File: src/rtl/pc_fetch_stage_pkg.sv
// Shared state encoding and reset constants for the MIPS IF stage.
// Imported by pc_fetch_stage; the FSM states are FETCH/HOLD/DROP.
package pc_fetch_stage_pkg;

    typedef enum logic [1:0] {
        IF_FETCH = 2'd0,
        IF_HOLD  = 2'd1,
        IF_DROP  = 2'd2
    } if_state_t;

    localparam int          IF_ADDR_W_DEF   = 32;
    localparam int          IF_DATA_W_DEF   = 32;
    localparam logic [31:0] IF_RESET_PC_DEF = 32'h0000_0000;

endpackage

File: src/rtl/pc_fetch_stage_mux2x1.sv
// Generic two-input mux; the IF stage uses it to pick pc+4 vs branch target.
module mux2x1 #(
    parameter int WIDTH = 32
) (
    input  logic [WIDTH-1:0] i_a,
    input  logic [WIDTH-1:0] i_b,
    input  logic             i_sel,
    output logic [WIDTH-1:0] o_y
);
    assign o_y = i_sel ? i_b : i_a;
endmodule

File: src/rtl/pc_fetch_stage.sv
// IF stage: owns the PC, issues one imem request per PC, fills IF/ID.
// Handles ID stall (via a one-entry skid buffer), delayed branches and flush.
module pc_fetch_stage
    import pc_fetch_stage_pkg::*;
#(
    parameter int                ADDR_W   = IF_ADDR_W_DEF,
    parameter int                DATA_W   = IF_DATA_W_DEF,
    parameter logic [ADDR_W-1:0] RESET_PC = ADDR_W'(IF_RESET_PC_DEF)
) (
    input  logic              i_clk,
    input  logic              i_rst,
    input  logic              i_stall,
    input  logic              i_flush,
    input  logic [ADDR_W-1:0] i_flush_pc,
    input  logic              i_branch_taken,
    input  logic [ADDR_W-1:0] i_branch_target,
    output logic              o_imem_req,
    output logic [ADDR_W-1:0] o_imem_addr,
    input  logic              i_imem_ack,
    input  logic [DATA_W-1:0] i_imem_rdata,
    output logic [ADDR_W-1:0] o_id_pc,
    output logic [DATA_W-1:0] o_id_inst,
    output logic              o_id_valid
);

    if_state_t         r_state;
    logic [ADDR_W-1:0] r_pc;
    logic [ADDR_W-1:0] r_drop_addr;
    logic [ADDR_W-1:0] r_br_tgt;
    logic              r_br_pend;
    logic [DATA_W-1:0] r_skid;
    logic [ADDR_W-1:0] r_id_pc;
    logic [DATA_W-1:0] r_id_inst;
    logic              r_id_valid;

    logic [ADDR_W-1:0] w_pc_plus4;
    logic [ADDR_W-1:0] w_br_dest;
    logic              w_br_sel;
    logic [ADDR_W-1:0] w_next_pc;

    // A pending redirect wins over a fresh branch pulse; either one steers
    // the PC only when the delay slot is handed to ID.
    assign w_pc_plus4 = r_pc + ADDR_W'(4);
    assign w_br_dest  = r_br_pend ? r_br_tgt : i_branch_target;
    assign w_br_sel   = r_br_pend | i_branch_taken;

    mux2x1 #(.WIDTH(ADDR_W)) u_next_pc_mux (
        .i_a   (w_pc_plus4),
        .i_b   (w_br_dest),
        .i_sel (w_br_sel),
        .o_y   (w_next_pc)
    );

    assign o_imem_req  = !i_rst && (r_state != IF_HOLD);
    assign o_imem_addr = (r_state == IF_DROP) ? r_drop_addr : r_pc;
    assign o_id_pc     = r_id_pc;
    assign o_id_inst   = r_id_inst;
    assign o_id_valid  = r_id_valid;

    always_ff @(posedge i_clk) begin
        if (i_rst) begin
            r_state     <= IF_FETCH;
            r_pc        <= RESET_PC;
            r_drop_addr <= '0;
            r_br_tgt    <= '0;
            r_br_pend   <= 1'b0;
            r_skid      <= '0;
            r_id_pc     <= '0;
            r_id_inst   <= '0;
            r_id_valid  <= 1'b0;
        end else if (i_flush) begin
            r_id_valid <= 1'b0;
            r_skid     <= '0;
            r_br_pend  <= 1'b0;
            r_pc       <= i_flush_pc & ~ADDR_W'(3);
            // An unanswered request must still be retired before refetching.
            if (o_imem_req && !i_imem_ack) begin
                r_state     <= IF_DROP;
                r_drop_addr <= o_imem_addr;
            end else begin
                r_state <= IF_FETCH;
            end
        end else begin
            if (i_branch_taken) begin
                r_br_pend <= 1'b1;
                r_br_tgt  <= i_branch_target;
            end
            case (r_state)
                IF_FETCH: begin
                    if (i_imem_ack && !i_stall) begin
                        r_id_inst  <= i_imem_rdata;
                        r_id_pc    <= r_pc;
                        r_id_valid <= 1'b1;
                        r_pc       <= w_next_pc;
                        r_br_pend  <= 1'b0;
                    end else if (i_imem_ack) begin
                        r_skid  <= i_imem_rdata;
                        r_state <= IF_HOLD;
                    end else if (!i_stall) begin
                        r_id_valid <= 1'b0;
                    end
                end
                IF_HOLD: begin
                    if (!i_stall) begin
                        r_id_inst  <= r_skid;
                        r_id_pc    <= r_pc;
                        r_id_valid <= 1'b1;
                        r_pc       <= w_next_pc;
                        r_br_pend  <= 1'b0;
                        r_state    <= IF_FETCH;
                    end
                end
                IF_DROP: begin
                    if (i_imem_ack) begin
                        r_state <= IF_FETCH;
                    end
                end
                default: r_state <= IF_FETCH;
            endcase
        end
    end

endmodule

File: config.mk
export PLATFORM = ihp-sg13g2
export DESIGN_NAME = pc_fetch_stage
export DESIGN_NICKNAME = d
export VERILOG_FILES = /design/src/rtl/pc_fetch_stage_pkg.sv /design/src/rtl/pc_fetch_stage_mux2x1.sv /design/src/rtl/pc_fetch_stage.sv
export SDC_FILE = /design/constraint.sdc
export NUM_CORES = 1
export LEC_CHECK = 0
export BUFFER_PORTS_ARGS = -buffer_cell sg13g2_buf_2
export CAP_MARGIN = 40
export CORE_UTILIZATION = 40
export CTS_CLUSTER_SIZE = 7
export DETAILED_ROUTE_END_ITERATION = 10
export PLACE_DENSITY = 0.72
export SYNTH_ARGS = -nofsm -noshare
export SYNTH_HDL_FRONTEND = slang
export SYNTH_SLANG_ARGS = --single-unit
File: constraint.sdc
create_clock -name i_clk -period 2 [get_ports i_clk]
set_clock_uncertainty 0.2 [all_clocks]
set_input_delay 0.4 -clock i_clk [delete_from_list [all_inputs] [get_ports i_clk]]
set_output_delay 0.4 -clock i_clk [all_outputs]
set_load 0.01 [all_outputs]
# Word-level counts from Yosys, hierarchy flattened
# Index checks and enable logic that the tools add are counted.
# W data, S select, Z words.
# word_totals
regBits,196
out_inout_bits,98
inputBits,102
# op_classes
n_eq_ne,12
addsub,1
reduce_logical,18
n_mux,29
bitwise,3
# ops
op,n
$mux W32,10
$pmux W32 S2,3
$add A32 B3 Y32 const B,1
$ne A3 B3 Y1 const B,7
$mux W2,6
$reduce_and A4 Y1,3
$reduce_and A3 Y1,3
$mux W1,7
$pmux W2 S3,1
$ne A2 B2 Y1 const B,2
$pmux W1 S2,2
$reduce_and A2 Y1,2
$logic_and A1 B1 Y1,3
$logic_not A1 Y1,3
$reduce_bool A3 Y1,1
$eq A2 B1 Y1 const B,1
$eq A2 B2 Y1 const B,1
$logic_not A2 Y1,1
$ne A2 B1 Y1 const B,1
$not A1 Y1,2
$reduce_bool A2 Y1,1
$reduce_or A2 Y1,1
$or A1 B1 Y1,1

# Logic depth before layout (Yosys ltp)
# Gate-level depths: netlist of the first run.
# depth
word_depth,5
ltp_mapped,9
mapped_depth_nobuf,5

# Cells and area by module
# A second synthesis of the first run with hierarchy kept.
# hier_totals
cells_unflattened,1196
area_unflattened_um2,19662.7
# by_module_without_submodules
mod,instances,area_each_um2,seq_area_each_um2,cells_per_inst
pc_fetch_stage,1,18897.0,9601.8,1160
mux2x1,1,765.7,0.0,36

# Worst setup path after synthesis of the first run
# OpenSTA, ideal clock, no wires.
# synth_path
kind,reg2reg
start,reg r_pc[10]
end,reg r_pc[30]
n_path_buf,2
required_ns,1.673
setup_slack_ns,0.501
path_stages_with_launch,8
period_less_slack_ns,1.499
arrival_ns,1.172
cell_sequence,dfrbpq_1 > buf_8 > nand4_1 > nor4_1 > and3_1 > buf_4 > mux2_1 > o21ai_1
# synth_via
elab_chain_len,5
word_cells_on_any_way,6
# synth_rtl
element,line_no,rtl
start: declaration,pc_fetch_stage.sv:27,logic [ADDR_W-1:0] r_pc;
start signal: assignment,pc_fetch_stage.sv:75,r_pc <= i_flush_pc & ~ADDR_W'(3);
start signal: assignment,pc_fetch_stage.sv:94,r_pc <= w_next_pc;
start signal: assignment,pc_fetch_stage.sv:108,r_pc <= w_next_pc;
$add A32 B3 Y32 *,pc_fetch_stage.sv:43,assign w_pc_plus4 = r_pc + ADDR_W'(4);
$mux W32 *,pc_fetch_stage_mux2x1.sv:10,assign o_y = i_sel ? i_b : i_a;
"$mux W32, on equally long branches","pc_fetch_stage.sv:104, pc_fetch_stage.sv:90",
$pmux W32 S2 *,pc_fetch_stage.sv:88,case (r_state)
$mux W32 *,pc_fetch_stage.sv:71,end else if (i_flush) begin
# Every way passes the cells marked *; elsewhere a longest branch is shown, timed or not. The select of a mux whose other input is x is not followed.
# A chain may end at the register's enable or synchronous reset.

# Worst setup path after layout of the first run
# layout_path
start,reg r_state[0]
end,out o_imem_addr[24]
# layout_via
elab_chain_len,2
# layout_rtl
element,line_no,rtl
start: declaration,pc_fetch_stage.sv:26,if_state_t r_state;
start signal: assignment,pc_fetch_stage.sv:62,r_state <= IF_FETCH;
start signal: assignment,pc_fetch_stage.sv:78,r_state <= IF_DROP;
start signal: assignment,pc_fetch_stage.sv:81,r_state <= IF_FETCH;
$eq A2 B2 Y1,pc_fetch_stage.sv:55,assign o_imem_addr = (r_state == IF_DROP) ? r_drop_addr : r_pc;
$mux W32,pc_fetch_stage.sv:55,
end: declaration,pc_fetch_stage.sv:18,"output logic [ADDR_W-1:0] o_imem_addr,"
# Every way passes these cells.

==> key figures, run 1 <==
Yosys
  • Sequential element share of the synthesized area: about half
  • Syn. warnings: 1
  • Syn Inst Count: about 1300
  • Cell area after synthesis: between 15000 and 20000 sq um
  • Syn avg cell area: ~15 sq um
  • Distinct cell type count after synthesis: 35
  • Flops & latches, synth: 196

Final layout
  • Most frequent cells in the layout: nand2_1, buf_2, tiehi
  • Final Core Density: around 53%
  • Non-filler cells in the finished layout: ~1800
  • Most common cell after layout, fill and taps aside: nand2_1
  • Final net count: 1875
  • Area added between synthesis and finish: 28.40%
  • N_diodes: 0
  • Share of layout cells above drive strength 1: 15.15%

Routing
  • Antenna-violating nets left: 0
  • Routed WL: 46560 um
  • WL per Instance: between 20 and 30 um
  • First DRT Iteration DRCs: 648
  • DR vias: 9859
  • Number of detailed-route iterations in the first pass: 4
  • Vias per inst: 5.554
  • DRC viols: 0

CTS
  • Cts bufs inserted: 49
  • Clock Sinks: 196
  • Clk buf depth: 3
  • CTS tree: built
  • Clock root buffer: buf_8
  • Clock-pin slew on the worst setup and hold paths: 0.03 ns
  • H-Tree Level Count: 5
  • Clk Latency, worst-skew pair: ~0.37 ns

Setup path
  • CP endpoint: o_imem_addr[24]
  • Arrival time at the worst endpoint: 1.31 ns
  • Worst path cell trace: nand2b_1, buf_4, buf_2, mux2_1, buf_2
  • Family with the most delay on the worst path: buffers and inverters
  • Startpoint class of the critical path: register
  • Critical path launch point: r_state[0]$_SDFFE_PP0P_
  • CP Max Fanout: 8
  • Worst-case register-to-register setup slack: 0.22 ns
  • CP required: about 1.4 ns
  • R2r startpoint: r_pc[15]$_SDFFE_PP0P_
  • Worst setup EP type: output port
  • Top cell by count, worst path: buf_2
  • Critical Path Stages: 5
  • RR Endpoint: r_pc[30]$_SDFFE_PP0P_
  • Worst Setup Path Type: register to output port
  • Slowest cell delay on critical path: approximately 0.23 ns
  • WP buf/inv: 3
  • R2R cell count: 5
  • CP max stage cell: dfrbpq_2

STA
  • Slew Limit Fails: 0
  • RSZ-0062 raised after global routing: true
  • Sum Neg Setup Slack: 0 ns
  • # setup viols final: 0
  • Final hold vios: 0
  • Post-route minimum period: 1.913 ns
  • Final hold slack: 0.01134 ns
  • Final period util: a little over nine tenths
  • Pins over their fanout limit: 1
  • Relative max-transition margin: 86.81%
  • Fmax: around 520 MHz
  • Worst-Margin Slew: about 0.33 ns

Die
  • Core area: 47370 sq um
  • Num ports: 200
  • Initial Util: 40.93%
  • Die Height: 255.2 um
  • FP Rows: 57
  • Die width: 255.2 um
  • Die area: 65110 sq um
  • Tap cells: 0

Power
  • NetSw: 1833 uW
  • Power per standard cell area: about 410 nW/um^2
  • Combinational fraction of design power: 8.9%
  • Clock power frac: 35.7%
  • Worst vdd ir: 18.66 mV
  • Leakage: 1.539 uW
  • Net Sw Frac: approximately 18%
  • Pwr Total: a little over 10000 uW
  • Flop pwr share: 55.4%
  • Int Pwr: 8283 uW

Global routing
  • First-pass GRT wire length: approximately 70000 um
  • Vias in the first global route: approximately 10000
  • GRT Util Overall: 9.383%
  • Initial antenna violation count: 0
  • Gr ovfl total: 0
  • Largest net degree at the start of global routing: 17

Worst hold path
  • Hold Crit Class: input pin to register

Placement
  • Detailed placement HPWL: 37000 um
  • Buffers on Ports: 197
  • Placed cell count: ~1700
  • Final GP Congestion: 0.5372

Status
  • Failing checks: fanout limit
  • Status: finished, violations left

Job
  • Max_cap viols: 0
## cells in the mapped netlist
master	number	area, sq um
a21o_1	17	215.9
nor2b_1	3	27.22
or4_1	1	14.52
nand4_1	14	152.4
a22oi_1	3	32.55
nor3_2	2	32.66
and4_1	8	116.1
o21ai_1	58	526.2
and4_2	1	16.33
and2_1	9	81.65
nand3_1	16	145.2
buf_2	27	244.9
nand2_1	224	1626
nor2_1	160	1161
or2_1	8	72.58
nor3_1	81	734.8
buf_8	12	283.0
nand2b_1	17	154.2
nand3b_1	4	50.80
or3_1	2	25.40
nor2_2	1	10.89
nor4_1	8	87.09
dfrbpq_1	196	9602
tiehi	1	7.258
a21oi_1	157	1424
or4_2	1	16.33
xor2_1	2	29.03
and3_1	4	50.80
buf_1	88	638.7
inv_1	33	179.6
a221oi_1	13	188.7
mux2_1	69	1252
nor4_2	2	43.55
xnor2_1	9	130.6
buf_4	1	14.52
## metal layers
layer / track usage [%] / routed length [um] / vias to the layer above
Metal4: 0.1660 / 1651 / 2
Metal5: 0 / 33 / -
Metal2: 22.48 / 23390 / 4438
Metal3: 15.56 / 21490 / 216
Metal1: - / - / 5203
## area by class of cell
type                    count  area, sq um
inverters                  33        179.6
tie cells                 196         1422
fillers                  2705        22470
clock inverters             4        21.77
clock buffers              49         1504
multi-input cells         894         8419
flip-flops and latches    196         9604
repair buffers            403         3745
## sequential cells by signal, summed over array words and instances (netlist names)
name	count
r_skid	32
o_id_valid	1
r_br_tgt	32
o_id_inst	32
o_id_pc	32
r_br_pend	1
r_pc	32
r_drop_addr	32
r_state	2
## through the flow
stage               instance area [sq um]  worst slack (ns)
CTS                                 24840           0.02558
finish                              24900           0.08720
floorplan                           20800            0.5014
global placement                    22660            0.2709
global route                        24900          -0.01053
detailed placement                  22660            0.2490
## tightest hold or removal path, delay by kind of cell
| kind | cells | cell delay (ns) |
|---|---|---|
| buf+inv | 1 | 0.06 |
| compound gates | 1 | 0.05 |
| simple gates | 1 | 0.03 |
## how the worst min path moves through the flow
stage | depth (start not counted) | startpoint | slack [ns] | endpoint
global route | 3 | i_branch_target[5] | 0.003 | r_br_tgt[5]$_SDFFE_PP0P_
global placement | 2 | r_br_tgt[29]$_SDFFE_PP0P_ | 0.09 | r_br_tgt[29]$_SDFFE_PP0P_
floorplan | 2 | r_br_tgt[0]$_SDFFE_PP0P_ | 0.08 | r_br_tgt[0]$_SDFFE_PP0P_
finish | 3 | i_branch_target[16] | 0.01 | r_br_tgt[16]$_SDFFE_PP0P_
detailed placement | 2 | o_id_pc[17]$_SDFFE_PP0P_ | 0.09 | o_id_pc[17]$_SDFFE_PP0P_
CTS | 3 | i_imem_rdata[23] | 0.0004 | r_skid[23]$_SDFFE_PP0P_
## power groups by stage
| stage | combinational (uW) | clock, uW | sequential [uW] |
|---|---|---|---|
| floorplan | 548 | 0 | 5610 |
| global placement | 816 | 0 | 5650 |
| detailed placement | 829 | 0 | 5650 |
| CTS | 885 | 3680 | 5600 |
| global route | 996 | 3830 | 5620 |
| finish | 895 | 3620 | 5610 |
## kinds of logic (layout without fill, tap and decap cells)
group | after synthesis | count (layout) | synth area share, %
flip-flops | 196 | 196 | 49.52
buffers and inverters | 161 | 489 | 7.019
multiplexers | 69 | 69 | 6.457
other | 1 | 196 | 0.03743
AO/OA/AOI/OAI | 248 | 248 | 12.31
XOR/XNOR | 11 | 11 | 0.8235
AND/OR/NAND/NOR | 566 | 566 | 23.83
## timing repair
action / 4_1_cts / 5_1_grt
setup buffers: 2 / 0
pin swaps: 0 / 0
hold buffers: 39 / 3
resized for setup: 0 / 1
hold endpoints to repair: 39 / 3
endpoints found under the setup margin: 30 / 30
No activity file was read; power rests on OpenSTA's default activity.
==> run 2, diff against run 1 <==
==> constraint.sdc (replaced) <==
create_clock -name i_clk -period 2 [get_ports i_clk]
set_clock_uncertainty 0.2 [all_clocks]
set_input_delay 0.1 -clock i_clk [delete_from_list [all_inputs] [get_ports i_clk]]
set_output_delay 0.1 -clock i_clk [all_outputs]
set_load 0.01 [all_outputs]
==> key figures, run 2 (synthesis results as in run 1) <==
CTS
  • Clock Sinks: 196 (unchanged)
  • H-Tree Level Count: 5 (unchanged)
  • Clock-pin slew on the worst setup and hold paths: 0.03 ns (about the same)
  • Clk buf depth: 3 (unchanged)
  • CTS tree: built
  • Clock root buffer: buf_8
  • Cts bufs inserted: 49 (unchanged)
  • Clk Latency, worst-skew pair: 0.37 ns (about the same)

Die
  • FP Rows: 57 (unchanged)
  • Die width: 255.2 um (unchanged)
  • Die area: 65110 sq um (unchanged)
  • Core area: 47370 sq um (unchanged)
  • Initial Util: 40.93% (unchanged)
  • Die Height: 255.2 um (unchanged)
  • Num ports: 200 (unchanged)
  • Tap cells: 0 (unchanged)

Global routing
  • Initial antenna violation count: 0 (unchanged)
  • GRT Util Overall: 9.670% (+0.29 points)
  • Gr ovfl total: 0 (unchanged)
  • First-pass GRT wire length: 73720 um (+4.3%)
  • Metal4 Resource Use GR: 0.3917% (+0.23 points)
  • GR Util Metal2: 22.98% (+0.50 points)
  • Largest net degree at the start of global routing: 17 (unchanged)
  • GR Layer Usage Metal3: 16.01% (+0.45 points)
  • Vias in the first global route: 10830 (+5.3%)
  • GR peak layer: Metal2

Placement
  • Final GP Congestion: 0.5356 (-0.30%)
  • Detailed placement HPWL: 36740 um (-0.73%)
  • Buffers on Ports: 197 (unchanged)
  • Placed cell count: 1655 (-1.4%)
  • Pre-CTS setup slack: 0.2777 ns (+0.02877 ns)

STA
  • Post-route minimum period: 1.898 ns (-0.01457 ns)
  • Final period util: 94.91% (-0.73 points)
  • Worst-Margin Slew: 0.4081 ns (+0.07735 ns)
  • Relative max-transition margin: 83.72% (-3.1 points)
  • # setup viols final: 0 (unchanged)
  • Worst Slack Setup Final: 0.1018 ns (+0.01457 ns)
  • Sum Neg Setup Slack: 0 ns (unchanged)
  • Final hold vios: 0 (unchanged)
  • Fmax: 526.8 MHz (+0.77%)
  • Slew Limit Fails: 0 (unchanged)
  • Pins over their fanout limit: 1 (unchanged)

Status
  • Failing checks: fanout limit
  • Status: finished, violations left

Setup path
  • R2r startpoint: r_pc[9]$_SDFFE_PP0P_
  • Worst-case register-to-register setup slack: 0.10 ns (-0.12 ns)
  • Slowest cell delay on critical path: 0.40 ns (+0.17 ns)
  • CP max stage cell: dlygate4sd3_1
  • CP Max Fanout: 6 (-2)
  • R2R cell count: 7 (+2)
  • Arrival time at the worst endpoint: 1.95 ns (+0.64 ns)
  • RR Endpoint: r_pc[16]$_SDFFE_PP0P_
  • Worst Setup Path Type: register to register
  • Startpoint class of the critical path: register
  • CP required: 2.05 ns (+0.65 ns)
  • Worst setup EP type: register
  • Worst path cell trace: buf_2, and4_2, nand4_1, nor2_1, mux2_1, a221oi_1, dlygate4sd3_1

Final layout
  • Reg area: 9602 sq um (about the same)
  • Multi-input logic area: 8430 sq um (+0.13%)
  • Area added between synthesis and finish: 35.06%
  • Most common cell after layout, fill and taps aside: nand2_1
  • N_diodes: 0 (unchanged)
  • Non-filler cells in the finished layout: 1844 (+3.9%)
  • Final net count: 1944 (+3.7%)
  • Most frequent cells in the layout: nand2_1, buf_2, dfrbpq_1, tiehi, nor2_1
  • Share of layout cells above drive strength 1: 15.02% (-0.13 points)
  • Final Core Density: 55.28% (+2.7 points)
  • Number of fill cells in the layout: 2600 (-3.9%)

Power
  • Combinational fraction of design power: 9.7% (+0.8 points)
  • Pwr Total: 10240 uW (+1.2%)
  • Flop pwr share: 54.8% (-0.6 points)
  • Worst vdd ir: 8.379 mV (-55%)
  • Power per standard cell area: 391.0 nW/um^2 (-3.8%)
  • Int Pwr: 8370 uW (+1.0%)
  • Leakage: 1.490 uW (-3.2%)
  • Clock power frac: 35.5% (-0.2 points)
  • Net Sw Frac: 18.23% (+0.12 points)
  • NetSw: 1867 uW (+1.9%)

Worst hold path
  • Hold Crit Class: input pin to register
  • Hold Path End: r_pc[11]$_SDFFE_PP0P_
  • Hold Path Depth: 5 (+2)
  • Hold path startpoint: i_branch_taken

Routing
  • DR vias: 10290 (+4.4%)
  • Vias per inst: 5.579 (+0.45%)
  • DRC viols: 0 (unchanged)
  • Number of detailed-route iterations in the first pass: 5 (+1)
  • First DRT Iteration DRCs: 623 (-3.9%)
  • Routed WL: 48150 um (+3.4%)
  • Antenna-violating nets left: 0 (unchanged)
  • WL per Instance: 26.11 um (-0.47%)

Job
  • Max_cap viols: 0 (unchanged)
## run 2: changes by cell type in the layout (fill, tap and decap cells not counted), moves of 3 or more
cell	delta
buf_4	+3
dlygate4sd3_1	+88
buf_8	-3
buf_1	-24
buf_2	+5
## run 2: cell type report
type                    count  share of cell area, %
clock buffers              49                  5.744
repair buffers            472                  19.19
multi-input cells         894                  32.19
inverters                  33                 0.6860
flip-flops and latches    196                  36.67
tie cells                 196                  5.432
clock inverters             4                0.08315
## run 2: metal layers
layer | vias up | routed length [um]
Metal1 | 5350 | -
Metal2 | 4670 | 24240
Metal3 | 264 | 22160
Metal4 | 4 | 1733
Metal5 | - | 15
## run 2: through the flow
| step | instance area, sq um | hold WS (ns) |
|---|---|---|
| 2_1_floorplan | 20800 | 0.005757 |
| 3_3_place_gp | 22460 | 0.08000 |
| 3_5_place_dp | 22460 | 0.08482 |
| 4_1_cts | 26110 | 0.006897 |
| 5_1_grt | 26190 | 0.04803 |
| 6_report | 26190 | 0.03068 |
## run 2: worst max path at each step
| stage | from | endpoint | slack [ns] | cells after the start |
|---|---|---|---|---|
| 4_1_cts | r_pc[2]$_SDFFE_PP0P_ | r_pc[10]$_SDFFE_PP0P_ | 0.01 | 8 |
| 3_3_place_gp | r_pc[7]$_SDFFE_PP0P_ | r_pc[31]$_SDFFE_PP0P_ | 0.36 | 5 |
| 3_5_place_dp | r_pc[15]$_SDFFE_PP0P_ | r_pc[30]$_SDFFE_PP0P_ | 0.28 | 5 |
| 5_1_grt | r_pc[3]$_SDFFE_PP0P_ | r_pc[22]$_SDFFE_PP0P_ | -0.005 | 6 |
| 6_report | r_pc[9]$_SDFFE_PP0P_ | r_pc[16]$_SDFFE_PP0P_ | 0.10 | 7 |
| 2_1_floorplan | r_pc[10]$_SDFFE_PP0P_ | r_pc[30]$_SDFFE_PP0P_ | 0.50 | 7 |
## run 2: power by group through the flow
| stage | clock (uW) | combinational (uW) | sequential (uW) |
|---|---|---|---|
| final | 3630 | 994 | 5610 |
| after global routing | 3830 | 1090 | 5620 |
| after CTS | 3660 | 976 | 5610 |
| after detailed placement | 0 | 808 | 5660 |
| after global placement | 0 | 799 | 5650 |
| after floorplan | 0 | 548 | 5610 |
## run 2: what timing repair did
item,CTS,global route
endpoints found under the hold margin,134,0
endpoints found under the setup margin,0,9
setup buffers,0,6
resized for setup,0,11
hold buffers,130,0
## run 2: worst max-delay path: cells and delay by family, from the launching register on
| kind | cells | cell delay, ns |
|---|---|---|
| muxes | 1 | 0.18 |
| AOI/OAI and AO/OA | 1 | 0.15 |
| DFF | 1 | 0.19 |
| buffers and inverters | 2 | 0.53 |
| and+or+nand+nor | 3 | 0.54 |
